## src/rtl/serial_adder_pkg.sv

```systemverilog
// Shared definitions for the bit-serial adder: FSM state encoding and the
// helper that sizes the bit counter.
package serial_adder_pkg;

    // Controller states; encoding is fixed so debug probes read consistently.
    typedef enum logic [1:0] {
        IDLE  = 2'b00,
        SHIFT = 2'b01,
        DONE  = 2'b10
    } state_e;

    // Counter must hold values 0..width, so width+1 distinct codes.
    function automatic int count_width(input int width);
        return $clog2(width + 1);
    endfunction

endpackage

```

## src/rtl/fulladder_cell.sv

```systemverilog
// Combinational full adder built from two half adders; the two partial
// carries can never both be set, so a plain OR merges them.
module fulladder_cell (
    input  logic x,
    input  logic y,
    input  logic ci,
    output logic s,
    output logic co
);

    logic s0;
    logic c0;
    logic c1;

    halfadder u_ha0 (
        .a (x),
        .b (y),
        .s (s0),
        .c (c0)
    );

    halfadder u_ha1 (
        .a (s0),
        .b (ci),
        .s (s),
        .c (c1)
    );

    assign co = c0 | c1;

endmodule

```

## src/rtl/halfadder.sv

```systemverilog
// Single-bit half adder: sum and carry of two inputs.
module halfadder (
    input  logic a,
    input  logic b,
    output logic s,
    output logic c
);

    assign s = a ^ b;
    assign c = a & b;

endmodule

```

## src/rtl/serial_adder.sv

```systemverilog
// Bit-serial WIDTH-bit adder. Operands are captured through a valid/ready
// handshake, summed LSB-first one bit per clock through a single full-adder
// cell with a registered carry, and returned through a second handshake.
//
//   state | meaning
//   ------+---------------------------------------------------------------
//   IDLE  | waiting for operands, in_ready high
//   SHIFT | one full-adder step per cycle, WIDTH cycles in total
//   DONE  | result presented on sum/cout with out_valid, waiting out_ready
module serial_adder
    import serial_adder_pkg::*;
#(
    parameter int WIDTH = 8
) (
    input  logic             clk,
    input  logic             rst_n,
    input  logic             in_valid,
    output logic             in_ready,
    input  logic [WIDTH-1:0] a,
    input  logic [WIDTH-1:0] b,
    input  logic             cin,
    output logic             out_valid,
    input  logic             out_ready,
    output logic [WIDTH-1:0] sum,
    output logic             cout,
    output logic             busy
);

    localparam int            CW   = count_width(WIDTH);
    localparam logic [CW-1:0] LAST = CW'(WIDTH - 1);

    state_e           state_q;
    state_e           state_d;
    logic [WIDTH-1:0] a_sr_q;
    logic [WIDTH-1:0] a_sr_d;
    logic [WIDTH-1:0] b_sr_q;
    logic [WIDTH-1:0] b_sr_d;
    logic [WIDTH-1:0] sum_sr_q;
    logic [WIDTH-1:0] sum_sr_d;
    logic [WIDTH-1:0] sum_q;
    logic [WIDTH-1:0] sum_d;
    logic             carry_q;
    logic             carry_d;
    logic             cout_q;
    logic             cout_d;
    logic [CW-1:0]    count_q;
    logic [CW-1:0]    count_d;

    logic             fa_s;
    logic             fa_co;

    // The only arithmetic in the block: one full adder on the operand LSBs.
    fulladder_cell u_fa (
        .x  (a_sr_q[0]),
        .y  (b_sr_q[0]),
        .ci (carry_q),
        .s  (fa_s),
        .co (fa_co)
    );

    // State and datapath registers with synchronous active-low reset.
    always_ff @(posedge clk) begin
        if (!rst_n) begin
            state_q  <= IDLE;
            a_sr_q   <= '0;
            b_sr_q   <= '0;
            sum_sr_q <= '0;
            sum_q    <= '0;
            carry_q  <= 1'b0;
            cout_q   <= 1'b0;
            count_q  <= '0;
        end else begin
            state_q  <= state_d;
            a_sr_q   <= a_sr_d;
            b_sr_q   <= b_sr_d;
            sum_sr_q <= sum_sr_d;
            sum_q    <= sum_d;
            carry_q  <= carry_d;
            cout_q   <= cout_d;
            count_q  <= count_d;
        end
    end

    // Next-state and datapath update; operands are only sampled on accept,
    // so anything on a/b while idle-and-invalid never reaches the registers.
    // The result registers load only on the last SHIFT step so sum/cout stay
    // stable from DONE until the next result is ready.
    always_comb begin
        state_d  = state_q;
        a_sr_d   = a_sr_q;
        b_sr_d   = b_sr_q;
        sum_sr_d = sum_sr_q;
        sum_d    = sum_q;
        carry_d  = carry_q;
        cout_d   = cout_q;
        count_d  = count_q;

        unique case (state_q)
            IDLE: begin
                if (in_valid) begin
                    a_sr_d  = a;
                    b_sr_d  = b;
                    carry_d = cin;
                    count_d = '0;
                    state_d = SHIFT;
                end
            end
            SHIFT: begin
                carry_d                = fa_co;
                sum_sr_d               = sum_sr_q >> 1;
                sum_sr_d[WIDTH-1]      = fa_s;
                a_sr_d                 = a_sr_q >> 1;
                b_sr_d                 = b_sr_q >> 1;
                count_d                = count_q + CW'(1);
                if (count_q == LAST) begin
                    sum_d   = sum_sr_d;
                    cout_d  = fa_co;
                    state_d = DONE;
                end
            end
            DONE: begin
                if (out_ready) begin
                    state_d = IDLE;
                end
            end
            default: begin
                state_d = IDLE;
            end
        endcase
    end

    assign in_ready  = (state_q == IDLE);
    assign out_valid = (state_q == DONE);
    assign busy      = (state_q != IDLE);
    assign sum       = sum_q;
    assign cout      = cout_q;

endmodule

```

## config.mk

```make
export PLATFORM = ihp-sg13g2
export DESIGN_NAME = serial_adder
export DESIGN_NICKNAME = d
export VERILOG_FILES = /design/src/rtl/serial_adder_pkg.sv /design/src/rtl/fulladder_cell.sv /design/src/rtl/halfadder.sv /design/src/rtl/serial_adder.sv
export SDC_FILE = /design/constraint.sdc
export NUM_CORES = 1
export LEC_CHECK = 0
export ABC_AREA = 1
export BUFFER_PORTS_ARGS = -buffer_cell sg13g2_buf_2
export CELL_PAD_IN_SITES_DETAIL_PLACEMENT = 0
export CELL_PAD_IN_SITES_GLOBAL_PLACEMENT = 1
export CORE_UTILIZATION = 28
export DETAILED_ROUTE_END_ITERATION = 10
export GPL_TIMING_DRIVEN = 0
export PLACE_DENSITY = 0.66
export SETUP_SLACK_MARGIN = 0.05
export SLEW_MARGIN = 10
export SYNTH_ARGS = -nofsm -noshare
export SYNTH_HDL_FRONTEND = slang
export SYNTH_SLANG_ARGS = --single-unit
```

## constraint.sdc

```tcl
create_clock -name clk -period 0.9 [get_ports clk]
set_input_delay 0.045 -clock clk [delete_from_list [all_inputs] [get_ports clk]]
set_output_delay 0.045 -clock clk [all_outputs]
set_load 0.02 [all_outputs]
```

## ihp-sg13g2_excerpts/config.mk

```make
# From ihp-sg13g2/config.mk (excerpt)
# A value set with ?= is a default, which the design's own settings replace.
export DONT_USE_CELLS += \
sg13g2_lgcp_1 \
sg13g2_sighold \
sg13g2_slgcp_1 \
sg13g2_dfrbp_2
export IO_PLACER_V ?= Metal2
export IO_PLACER_H ?= Metal3
export MIN_ROUTING_LAYER    ?= Metal2
export MAX_ROUTING_LAYER    ?= Metal5
```

## ihp-sg13g2_excerpts/tech.lef

```lef
# From ihp-sg13g2/lef/sg13g2_tech.lef (excerpt)
LAYER Metal2
  TYPE ROUTING ;
  DIRECTION VERTICAL ;
  PITCH 0.48 ;
  WIDTH 0.20 ;
END Metal2
LAYER Metal3
  TYPE ROUTING ;
  DIRECTION HORIZONTAL ;
  PITCH 0.42 ;
  WIDTH 0.20 ;
END Metal3
LAYER Metal4
  TYPE ROUTING ;
  DIRECTION VERTICAL ;
  PITCH 0.48 ;
  WIDTH 0.20 ;
END Metal4
LAYER Metal5
  TYPE ROUTING ;
  DIRECTION HORIZONTAL ;
  PITCH 0.42 ;
  WIDTH 0.20 ;
END Metal5
# From ihp-sg13g2/lef/sg13g2_stdcell.lef (excerpt)
SITE CoreSite
  CLASS CORE ;
  SIZE 0.48 BY 3.78 ;
END CoreSite
```

## ihp-sg13g2_excerpts/setRC.tcl

```tcl
# From ihp-sg13g2/setRC.tcl (excerpt)
# kohm/um and pF/um, for estimates until the routed wires are extracted.
set_layer_rc -layer Metal2 -resistance 2.53519E-03 -capacitance 1.69121E-04
set_layer_rc -layer Metal3 -resistance 1.54329E-03 -capacitance 1.82832E-04
set_layer_rc -layer Metal4 -resistance 6.31424E-04 -capacitance 1.66454E-04
set_layer_rc -layer Metal5 -resistance 6.84051E-04 -capacitance 8.57431E-05
set_wire_rc -signal -resistance 2.07259E-03 -capacitance 1.73072E-04
set_wire_rc -clock -resistance 2.48603E-03 -capacitance 1.44812E-04
```

## ihp-sg13g2_excerpts/cells.lib

```liberty
/* An excerpt, not the whole library; the values are those that the flow read. Cells: for some kinds
   of gate, the type with the most total area after synthesis of the first run. Some cells of the
   worst setup path after synthesis of the first run are included. Delay tables are given for some
   arcs of that path, cut to the rows and columns near its slews and loads. Other cells, attributes
   and tables are omitted. */
/* ihp-sg13g2/lib/sg13g2_stdcell_typ_1p20V_25C.lib */
library (sg13g2_stdcell_typ_1p20V_25C) {
  delay_model : table_lookup;
  capacitive_load_unit (1,pf);
  leakage_power_unit : "1pW";
  time_unit : "1ns";
  voltage_unit : "1V";
  nom_temperature : 25;
  nom_voltage : 1.2;
  operating_conditions (sg13g2_stdcell_typ_1p20V_25C) {
    process : 1;
    temperature : 25;
    voltage : 1.2;
  }
  lu_table_template (TIMING_DELAY_7x7ds1) {
    variable_1 : input_net_transition;
    variable_2 : total_output_net_capacitance;
  }
  cell (sg13g2_a21oi_1) {
    area : 9.072;
    cell_leakage_power : 114.477;
    pin (Y) {
      direction : "output";
      function : "!((A1*A2)+B1)";
      max_capacitance : 0.3;
      timing () {
        related_pin : "A1";
        timing_sense : negative_unate;
        timing_type : combinational;
        cell_fall (TIMING_DELAY_7x7ds1) {
          index_1 ("0.0186, 0.0966");
          index_2 ("0.001, 0.0234, 0.039");
          values ( \
            "0.0394872, 0.134277, 0.198303", \
            "0.0686326, 0.176287, 0.240891" \
          );
        }
      }
    }
    pin (A1) {
      direction : "input";
      capacitance : 0.00301392;
    }
    pin (A2) {
      direction : "input";
      capacitance : 0.00304949;
    }
    pin (B1) {
      direction : "input";
      capacitance : 0.00287829;
    }
  }
  cell (sg13g2_dfrbpq_1) {
    area : 48.9888;
    cell_leakage_power : 510.516;
    pin (Q) {
      direction : "output";
      function : "IQ";
      max_capacitance : 0.3;
      timing () {
        related_pin : "CLK";
        timing_sense : non_unate;
        timing_type : rising_edge;
        cell_fall (TIMING_DELAY_7x7ds1) {
          index_1 ("0.0186, 0.0966, 0.174");
          index_2 ("0.001, 0.0234");
          values ( \
            "0.154285, 0.209118", \
            "0.191894, 0.246853", \
            "0.217177, 0.272107" \
          );
        }
      }
    }
    pin (CLK) {
      direction : "input";
      capacitance : 0.00276968;
    }
    pin (D) {
      direction : "input";
      capacitance : 0.00141962;
    }
    pin (RESET_B) {
      direction : "input";
      capacitance : 0.00508666;
    }
    ff (IQ,IQN) {
      clear : "RESET_B'";
      clocked_on : "CLK";
      next_state : "D";
    }
  }
  cell (sg13g2_inv_1) {
    area : 5.4432;
    pin (Y) {
      direction : "output";
      function : "!(A)";
      max_capacitance : 0.3;
      timing () {
        related_pin : "A";
        timing_sense : negative_unate;
        timing_type : combinational;
        cell_fall (TIMING_DELAY_7x7ds1) {
          index_1 ("0.0966, 0.174, 0.3294, 0.6408");
          index_2 ("0.001, 0.0234, 0.039");
          values ( \
            "0.0396842, 0.11785, 0.155482", \
            "0.0504068, 0.151895, 0.196172", \
            "0.0639681, 0.20284, 0.259958", \
            "0.0825663, 0.278092, 0.355484" \
          );
        }
      }
    }
    pin (A) {
      direction : "input";
      capacitance : 0.00286745;
    }
  }
  cell (sg13g2_nand3_1) {
    area : 9.072;
    pin (Y) {
      direction : "output";
      function : "!(A*B*C)";
      max_capacitance : 0.3;
      timing () {
        related_pin : "B";
        timing_sense : negative_unate;
        timing_type : combinational;
        cell_rise (TIMING_DELAY_7x7ds1) {
          index_1 ("0.0186, 0.0966, 0.174");
          index_2 ("0.001, 0.0234, 0.039");
          values ( \
            "0.0295372, 0.0930953, 0.136422", \
            "0.057047, 0.136423, 0.18092", \
            "0.0721303, 0.171405, 0.220565" \
          );
        }
      }
    }
    pin (A) {
      direction : "input";
      capacitance : 0.00287977;
    }
    pin (B) {
      direction : "input";
      capacitance : 0.00300949;
    }
    pin (C) {
      direction : "input";
      capacitance : 0.00297917;
    }
  }
  cell (sg13g2_nor2_1) {
    area : 7.2576;
    pin (Y) {
      direction : "output";
      function : "!(A+B)";
      max_capacitance : 0.3;
      timing () {
        related_pin : "A";
        timing_sense : negative_unate;
        timing_type : combinational;
        cell_rise (TIMING_DELAY_7x7ds1) {
          index_1 ("0.0186, 0.0966");
          index_2 ("0.001, 0.0234");
          values ( \
            "0.0419479, 0.172917", \
            "0.0656106, 0.20404" \
          );
        }
      }
      timing () {
        related_pin : "B";
        timing_sense : negative_unate;
        timing_type : combinational;
        cell_rise (TIMING_DELAY_7x7ds1) {
          index_1 ("0.0966, 0.174");
          index_2 ("0.001, 0.0234, 0.039");
          values ( \
            "0.0583183, 0.203188, 0.293381", \
            "0.0706742, 0.236449, 0.327929" \
          );
        }
      }
    }
    pin (A) {
      direction : "input";
      capacitance : 0.00304068;
    }
    pin (B) {
      direction : "input";
      capacitance : 0.00291906;
    }
  }
  cell (sg13g2_o21ai_1) {
    area : 9.072;
    cell_leakage_power : 126.64;
    pin (Y) {
      direction : "output";
      function : "!((A1+A2)*B1)";
      max_capacitance : 0.3;
    }
    pin (A1) {
      direction : "input";
      capacitance : 0.00337155;
    }
    pin (A2) {
      direction : "input";
      capacitance : 0.0033406;
    }
    pin (B1) {
      direction : "input";
      capacitance : 0.00320963;
    }
  }
}
```

# == Word-level counts from Yosys, hierarchy flattened ==
# Cells that the tools add are included.
# totals
ff_bits,40
word_cells,38
mem_bits_ro,0
output_inout_bits,12
mem_count,0
ramBits,0
latchBits,0
# op_classes
div_mod_pow,0
multipliers,0
addsub,1
shift,0
mux,12
n_eq_ne,6
n_lt_le_gt_ge,0
reduce_logical,6
bitwise_logic,5
# op_table
cell,n
case mux 8 bit (2 select lines),2
two-way mux 8 bit,2
case mux 4 bit (2 select lines),1
two-way mux 2 bit,3
case mux 2 bit (3 select lines),1
"adder 4 x 1 -> 4 bit, second input constant",1
"== test 4 x 3 -> 1 bit, second input constant",1
two-way mux 4 bit,1
"!= test 2 bit, second input constant",2
AND reduction 2 bit,2
nonzero test 2 bit,2
AND reduction 3 bit,1
bitwise AND 1 bit,2
"== test 2 x 1 -> 1 bit, second input constant",1
"== test 2 bit, second input constant",1
zero test 2 bit,1
"!= test 2 x 1 -> 1 bit, second input constant",1
case mux 1 bit (2 select lines),1
XOR 1 bit,2
two-way mux 1 bit,1
OR 1 bit,1

# == Longest topological paths before layout ==
# Gate-level depths: netlist of the first run.
# depth
word_depth,4
ltp_mapped,6
ltp_nobuf,6

# == Cells and area by module ==
# Synthesis of the first run repeated with hierarchy kept, for this count alone.
# unflattened
hier_cells,220
area_unflattened_um2,3469.1
# by_module_without_submodules
module,cells_each,area_each_um2,seq_area_each_um2,instances
serial_adder,211,3389.3,1910.6,1
halfadder,3,27.2,0.0,2
fulladder_cell,3,25.4,0.0,1

# == Least setup slack after synthesis of the first run ==
# Ideal clock, no wire load.
# synth_timing
path_kind,reg-to-reg
startpoint,reg state_q[1]
endpoint,reg count_q[3]
path_stages_with_launch,7
period_less_slack_ns,0.928
path_slack_ns,-0.028
n_path_buf,0
t_arrival_ns,0.804
cell_sequence,dfrbpq_1 -> nor2_1 -> inv_1 -> nor2_1 -> inv_1 -> nand3_1 -> a21oi_1
# synth_between
elab_chain_len,3
elab_cells_between_ends,6
# synth_lines
item,line,source
"start, declared",serial_adder.sv:32,state_e state_q;
"start signal, assigned",serial_adder.sv:73,state_q <= state_d;
zero test 2 bit *,--,
net in_ready,serial_adder.sv:18,"output logic in_ready,"
!= test 2 bit (no source line) / nonzero test 2 bit (equally long branches),--,
AND reduction 2 bit (no source line),--,
"end signal, assigned",serial_adder.sv:80,count_q <= count_d;
"end, declared",serial_adder.sv:46,logic [CW-1:0] count_q;
# The timed path passes the listed nets; every way through them passes the cells marked *.
# A chain may end at the register's enable or synchronous reset.

# == Worst setup path after layout of the first run ==
# layout_timing
startpoint,reg state_q[0]
endpoint,"reg sum_q[7], in the netlist sum[7]"
# layout_between
elab_chain_len,2
# layout_lines
item,line,source
== test 2 x 1 -> 1 bit,serial_adder.sv:98,unique case (state_q)
AND reduction 2 bit (no source line),--,
"end signal, assigned",serial_adder.sv:77,sum_q <= sum_d;
"end, declared",serial_adder.sv:40,logic [WIDTH-1:0] sum_q;
# No other way between the ends.

# == Cells and area after synthesis of the first run, for the excerpt's cell types ==
# synth_cells_by_type
cell_type,n,total_area_um2
dfrbpq_1,39,1910.6
a21oi_1,46,417.3
o21ai_1,24,217.7
inv_1,23,125.2
nor2_1,15,108.9
nand3_1,3,27.2
other types (16),65,611.4
all cells,215,3418.3

# == Worst setup path after synthesis of the first run, arc by arc ==
# Ideal clock, no wire load.
# synth_launch
path_kind,reg-to-reg
launch_clock_arrival_ns,0.0000
# synth_arcs
cell_type,arc,edges,input_slew_ns,output_load_pF,arc_delay_ns
dfrbpq_1,CLK to Q,rise to fall,0.0000,0.0117,0.1716
nor2_1,A to Y,fall to rise,0.0453,0.0229,0.1807
inv_1,A to Y,rise to fall,0.2042,0.0228,0.1591
nor2_1,B to Y,fall to rise,0.1140,0.0091,0.1150
inv_1,A to Y,rise to fall,0.1064,0.0117,0.0796
nand3_1,B to Y,fall to rise,0.0574,0.0030,0.0496
a21oi_1,A1 to Y,rise to fall,0.0368,0.0014,0.0482
# synth_path_end
t_arrival_ns,0.8037
required_ns,0.7757
path_slack_ns,-0.0280

==> results of run 1 <==
## flip-flops by register name (all words and copies together), names as in the netlist
register,count
a_sr_q,8
sum_sr_q,7
cout,1
sum,8
b_sr_q,8
state_q,2
carry_q,1
count_q,4
## cells by family (layout without fill, tap and decap cells)
| kind of cell | Yosys count | count (layout) | share of synthesized area, % |
|---|---|---|---|
| other | 1 | 39 | 0.212 |
| xor gates and xnor gates | 2 | 2 | 0.849 |
| DFF | 39 | 39 | 55.9 |
| AOI/OAI and AO/OA | 72 | 72 | 19.2 |
| and+or+nand+nor | 65 | 65 | 15.7 |
| buffers and inverters | 36 | 119 | 8.17 |
## power by group
| group | total (W) | switching [W] | internal (W) |
|---|---|---|---|
| clock | 0.000770 | 0.000400 | 0.000369 |
| sequential | 0.00250 | 0.0000385 | 0.00246 |
| combinational | 0.000605 | 0.000273 | 0.000333 |
## worst max path at each step
stage	endpoint	slack, ps	cells past startpoint	startpoint
final	sum[7]	-50	8	state_q[0]
after global routing	sum[7]	-130	8	state_q[0]
after CTS	a_sr_q[6]	-20	8	state_q[0]
after detailed placement	a_sr_q[3]	-510	8	state_q[0]
after global placement	sum[7]	-90	6	state_q[0]
after floorplan	count_q[3]	70	6	state_q[1]
## cells in the mapped netlist
library cell,count
a21oi_1,46
dfrbpq_1,39
o21ai_1,24
inv_1,23
nand2_1,20
nor2_1,15
nor2b_1,15
buf_1,4
nand2b_1,4
buf_2,3
buf_4,3
nand3_1,3
nor3_1,3
a22oi_1,2
buf_8,2
nor2_2,2
xnor2_1,2
and2_1,1
inv_2,1
nand2_2,1
nor2b_2,1
tiehi,1
## worst max-delay path, stage by stage (launching register included)
cell and delay (ps):
dfrbpq_2 210, inv_2 40, nor2_2 120, buf_1 100
buf_2 80, inv_4 30, nor2_2 90, nor2_1 60
nor3_1 100
## per-layer routing
layer	GRT usage, %	wire length (um)	vias to the layer above
Metal3	7.61	3140	17
Metal1	-	-	941
Metal2	12.3	4050	711
Metal4	0	49	0
Metal5	0	0	-
## area by class of cell
type,instances,area (um^2),area share [%]
sequential,39,1910,36.6
multi-input combinational,139,1460,28.0
timing repair buffer,73,1030,19.7
tie,39,283,5.42
buffer,12,259,4.97
inverter,24,142,2.71
clock buffer,9,131,2.50
clock inverter,1,5.44,0.104
## through the flow
| stage | power (W) | hold WS, ps | cells |
|---|---|---|---|
| after global placement | 0.00284 | 239 | 284 |
| after global routing | 0.00403 | 17.4 | 336 |
| final | 0.00388 | 30.7 | 336 |
| after CTS | 0.00379 | 20.8 | 329 |
| after floorplan | 0.00274 | 169 | 253 |
| after detailed placement | 0.00286 | 242 | 295 |
## what timing repair did
action,in CTS,in global routing
gates resized for setup,72,38
pin swaps,32,28
hold buffers,2,0
setup buffers,28,10
endpoints found under the setup margin,34,33
hold endpoints to repair,2,0
cloned,0,0
==> impl_metrics.csv, run 1 <==
group,metric,value,unit
run_status,outcome,"finished with violations",
run_status,violations,"negative setup slack",
hold_path,min_from,"out_ready",
die,start_util,29.4,%
global_routing,grt-ovfl-total,0,
cts,htreeDepth,3,
yosys,ys_seq_area_share,55.9,%
setup_path,critPathKind,"reg -> reg",
yosys,synthesis.area,3420,um^2
global_routing,grt_pass1_vias,1752,
cts,clock_latency,230,ps
final_layout,area_growth,52.9,%
die,nWellTaps,0,
final_layout,final_layout_size_suffix_gt1_share,38.1,%
cts,cts_max_path_buffers,2,
setup_path,cp.required,1000,ps
setup_path,rr_worst_depth,8,
placed_design,place_hpwl,5.00,mm
global_routing,antenna_found_initial,0,
global_routing,grt_start_max_net_pins,9,
die,coreArea,11600,um^2
final_layout,layout_common_cells,"tiehi, dfrbpq_1, buf_2, a21oi_2",
routing,viasPerCell,4.97,
routing,num_vias,1669,
yosys,synth.distinct_cells,22,
routing,routed_wl,7.24,mm
yosys,syn_inst,215,
yosys,yosys.area.top_type_share,55.9,%
sta,rsz0062_at_grt,"true",
die,die_y,145,um
global_routing,grt_pass1_wl,11.2,mm
setup_path,rr_endpoint,"sum[7]",
setup_path,worstSetupEndpointType,"flip-flop",
sta,hold_viol_final,0,
routing,wl_per_cell,21.5,um
yosys,ys_ff_latch,39,
sta,fin_ws,-52.8,ps
cts,cts_buffers,9,
sta,fin_worst_skew,4.27,ps
final_layout,finalInstanceArea,5230,um^2
final_layout,final_common_cell,"tiehi",
placed_design,gp_congestion,0.486,
sta,drv_fanout,0,
placed_design,pre_cts_slack,-512,ps
hold_path,hp-class,"in -> reg",
sta,finalSetupViolations,17,
cts,cts.sinks,39,
pwr,power_density,742,nW/um^2
cts,cts_tree,"built",
sta,tns,-401,ps
pwr,vdd_drop_max,6830,uV
setup_path,start_kind,"flip-flop",
yosys,synth_area_leaders,"dfrbpq_1, a21oi_1, o21ai_1",
die,rows,28,
flow_run,drv_cap,0,
setup_path,r2r_setup_slack,-50,ps
die,die_x,145,um
cts,clk_pin_slew_worst_paths,40,ps
yosys,syn_area_per_cell,15.9,um^2
cts,ctsRootBufferMaster,"buf_4",
yosys,yosys_warnings,1,
final_layout,nFillCells,706,
routing,ant_nets,0,
sta,worst_pin_slew,217,ps
routing,drc,0,
setup_path,crit-reg2reg-launch,"state_q[0]",
die,pin_count,33,
routing,first_pass_iters,4,
die,die_area,21200,um^2
sta,max_freq,1.05,GHz
final_layout,diodes,0,
sta,relSlewSlack,91.3,%
final_layout,nets,358,
sta,maxSlewViolCount,0,
final_layout,utilization,44.9,%
yosys,yosysTopAreaCell,"dfrbpq_1",
setup_path,cp.arrival,1050,ps
setup_path,crit_fanout,4,
placed_design,port_buffers,31,
global_routing,grt_use_total,4.84,%
routing,drtIter0Drc,58,
sta,finalCritPeriodShare,106,%
pwr,p_leak,440,nW
hold_path,hold_depth,3,
placed_design,placed_area,4060,um^2
hold_path,worstHoldEndpoint,"state_q[1]",
sta,period_needed,953,ps
(Power assumes the default switching activity.)
==> run 2, diff against run 1 <==
--- a/config.mk
+++ b/config.mk
@@ -5,15 +5,16 @@
 export SDC_FILE = /design/constraint.sdc
 export NUM_CORES = 1
 export LEC_CHECK = 0
-export ABC_AREA = 1
+export ABC_AREA = 0
 export BUFFER_PORTS_ARGS = -buffer_cell sg13g2_buf_2
 export CELL_PAD_IN_SITES_DETAIL_PLACEMENT = 0
 export CELL_PAD_IN_SITES_GLOBAL_PLACEMENT = 1
 export CORE_UTILIZATION = 28
 export DETAILED_ROUTE_END_ITERATION = 10
 export GPL_TIMING_DRIVEN = 0
-export PLACE_DENSITY = 0.66
+export PLACE_DENSITY = 0.65
 export SETUP_SLACK_MARGIN = 0.05
+export SKIP_LAST_GASP = 1
 export SLEW_MARGIN = 10
 export SYNTH_ARGS = -nofsm -noshare
 export SYNTH_HDL_FRONTEND = slang
==> run 2 against run 1 <==
  * The flow still finishes with violations (negative setup slack)
  * Register-to-register slack worse by 80 ps
  * Hold slack better by 10 ps
  * Core utilization decreased by 3.6 points
  * Synthesized cell count down 9.8%
  * Sequential power shrank 2%
  * Routed wire length decreased by 6.7%
  * Critical path depth increased by 2
  * Via count fell by 7.0%
  * Cell area decreased by 4.2%
  * Total power shrank 4.3%
  * Sequential share of layout area is 1.7 points higher
  * Cell count decreased by 6.3%
  * Critical endpoint is now b_sr_q[4]
  * Largest cell class unchanged
==> impl_metrics.csv, run 2 <==
group,metric,value,unit
routing,drtIter0Drc,72,
routing,first_pass_iters,4,
cts,clk_pin_slew_worst_paths,40,ps
yosys,syn_inst,194,
cts,cts.sinks,39,
pwr,vdd_drop_max,6670,uV
global_routing,antenna_found_initial,0,
global_routing,grt_pass1_wl,10.2,mm
pwr,p_leak,474,nW
yosys,synth_compound_area_share,9.96,%
routing,ant_nets,0,
sta,finalCritPeriodShare,114,%
cts,cts_buffers,9,
setup_path,cp.arrival,1130,ps
sta,max_freq,0.970,GHz
yosys,yosysTopAreaCell,"dfrbpq_1",
placed_design,gp_congestion,0.488,
yosys,syn_area_per_cell,17.8,um^2
setup_path,cp.required,1000,ps
cts,ctsRootBufferMaster,"buf_4",
setup_path,crit_fanout,8,
die,die_x,146,um
setup_path,critical_path_buf_inv_count,7,
die,coreArea,12100,um^2
yosys,yosys.area_share.simple,18.6,%
yosys,synthesis.area,3460,um^2
sta,worst_pin_slew,203,ps
final_layout,final_common_cell,"tiehi",
setup_path,max_stage_delay,190,ps
run_status,violations,"negative setup slack",
cts,cts_tree,"built",
run_status,outcome,"finished with violations",
hold_path,hp-class,"in -> reg",
yosys,synth_flop_cell,"dfrbpq_1",
die,die_y,146,um
die,die_area,21400,um^2
routing,num_vias,1553,
sta,finalSetupViolations,39,
die,start_util,28.6,%
sta,fin_worst_skew,4.01,ps
sta,rsz0062_at_grt,"true",
global_routing,grt_pass1_vias,1606,
routing,routed_wl,6.75,mm
sta,maxSlewViolCount,0,
yosys,synth_comb_area_leader,"simple AND/OR/NAND/NOR gates",
sta,hold_viol_final,0,
yosys,synthTopCellsByCount,"dfrbpq_1, nand2_1, nand2b_1",
setup_path,path_cells,"buf_1 -> buf_8 -> inv_2 -> o21ai_1 -> buf_2 -> buf_8 -> buf_8 -> buf_8 -> nand2b_1 -> a21oi_2",
final_layout,diodes,0,
die,rows,29,
yosys,yosys.area.top_type_share,55.2,%
setup_path,r2r_setup_slack,-130,ps
sta,period_needed,1030,ps
pwr,total_power,0.00371,W
yosys,yosys_warnings,1,
cts,clock_latency,220,ps
placed_design,place_hpwl,4.84,mm
yosys,synthMostInstantiatedCell,"dfrbpq_1",
yosys,synth_area_leaders,"dfrbpq_1, mux2_1, nand2b_1",
flow_run,drv_cap,0,
yosys,synth-xor-area-share,0.840,%
routing,viasPerCell,4.93,
die,pin_count,33,
global_routing,grt_use_total,4.42,%
setup_path,critical-path-top-delay-family,"buffers and inverters",
die,nWellTaps,0,
final_layout,nets,331,
global_routing,grt-ovfl-total,0,
sta,fin_ws,-130,ps
setup_path,start_kind,"flip-flop",
placed_design,pre_cts_slack,-488,ps
yosys,ys_seq_area_share,55.2,%
cts,htreeDepth,3,
cts,cts_max_path_buffers,2,
setup_path,worstSetupEndpointType,"flip-flop",
setup_path,crit_top_cell,"buf_8",
setup_path,cp_slowest_cell,"dfrbpq_2",
final_layout,area_growth,44.8,%
pwr,power_density,741,nW/um^2
yosys,synth.distinct_cells,22,
global_routing,grt_start_max_net_pins,9,
sta,relSlewSlack,91.9,%
sta,drv_fanout,0,
final_layout,layout_common_cells,"tiehi, buf_2, dfrbpq_1, buf_1, nand2b_1",
yosys,ys_ff_latch,39,
final_layout,final_layout_size_suffix_gt1_share,27.0,%
routing,wl_per_cell,21.4,um
routing,drc,0,
placed_design,port_buffers,32,
setup_path,critPathKind,"reg -> reg",
yosys,synth.area.mux_share,11.0,%
-- run 2: cell count changes after synthesis, moves of 3 or more --
cell,before,now
inv_1,23,5
a22oi_1,2,5
nor2_1,15,7
and2_1,1,8
mux2_1,0,21
o21ai_1,24,7
nand2b_1,4,26
nor2b_1,15,2
a21oi_1,46,25
nand2_1,20,29
buf_1,4,8
-- run 2: final cells by class --
cell class | count | area (um^2)
Inverter | 5 | 30.8
Timing Repair Buffer | 68 | 918
Multi-Input combinational cell | 137 | 1450
Clock buffer | 15 | 174
Sequential cell | 39 | 1920
Fill cell | 757 | 7100
Clock inverter | 1 | 5.44
Buffer | 11 | 223
Tie cell | 39 | 283
-- run 2: path summary, 6_finish.rpt --
| path | cells after the start | start | endpoint |
|---|---|---|---|
| max | 10 | state_q[1] | b_sr_q[4] |
| min | 3 | cin | carry_q |
| max reg2reg | 10 | state_q[1] | b_sr_q[4] |
| min reg2reg | 2 | sum_sr_q[1] | sum[0] |
-- run 2: what timing repair did --
item | in CTS | in global routing
hold endpoints to repair | 4 | 0
gates resized for setup | 52 | 14
setup buffers | 16 | 8
endpoints found under the setup margin | 39 | 41
pin swaps | 19 | 8
hold buffers | 3 | 0
-- run 2: kinds of logic (layout without fill, tap and decap cells) --
group / Yosys count / in the layout
AO/OA/AOI/OAI: 37 / 37
XOR/XNOR: 2 / 2
buffers and inverters: 17 / 100
flip-flops: 39 / 39
multiplexers: 21 / 21
other: 1 / 39
AND/OR/NAND/NOR: 77 / 77
-- run 2: metrics by stage --
stage | instances | TNS, ps | utilization [%] | hold slack, ps | cell area, um^2
5_1_grt | 315 | -6420 | 41.4 | 28.3 | 5010
3_3_place_gp | 264 | -7030 | 33.4 | 230 | 4050
3_5_place_dp | 276 | -12290 | 34.2 | 236 | 4130
2_1_floorplan | 232 | -127 | - | 154 | 3760
4_1_cts | 308 | -2510 | 40.5 | 28.6 | 4900
6_report | 315 | -3890 | 41.4 | 41.0 | 5010
-- run 2: report_power, final --
group	total (W)	switching, W	internal (W)
combinational	0.000421	0.000169	0.000252
clock	0.000852	0.000407	0.000444
sequential	0.00244	0.0000231	0.00241
total	0.00371	0.000599	0.00311
-- run 2: worst register-to-register path: stages (launching register included) --
cell,delay [ps]
dfrbpq_2,190
buf_1,80
buf_8,80
inv_2,30
o21ai_1,40
buf_2,90
buf_8,90
buf_8,80
buf_8,80
nand2b_1,90
a21oi_2,60
-- run 2: routing by layer --
layer	global-route usage, %	wire (um)	vias to the layer above
Metal5	0	0	-
Metal1	-	-	878
Metal4	0.108	76	0
Metal3	7.42	3100	10
Metal2	10.5	3570	665
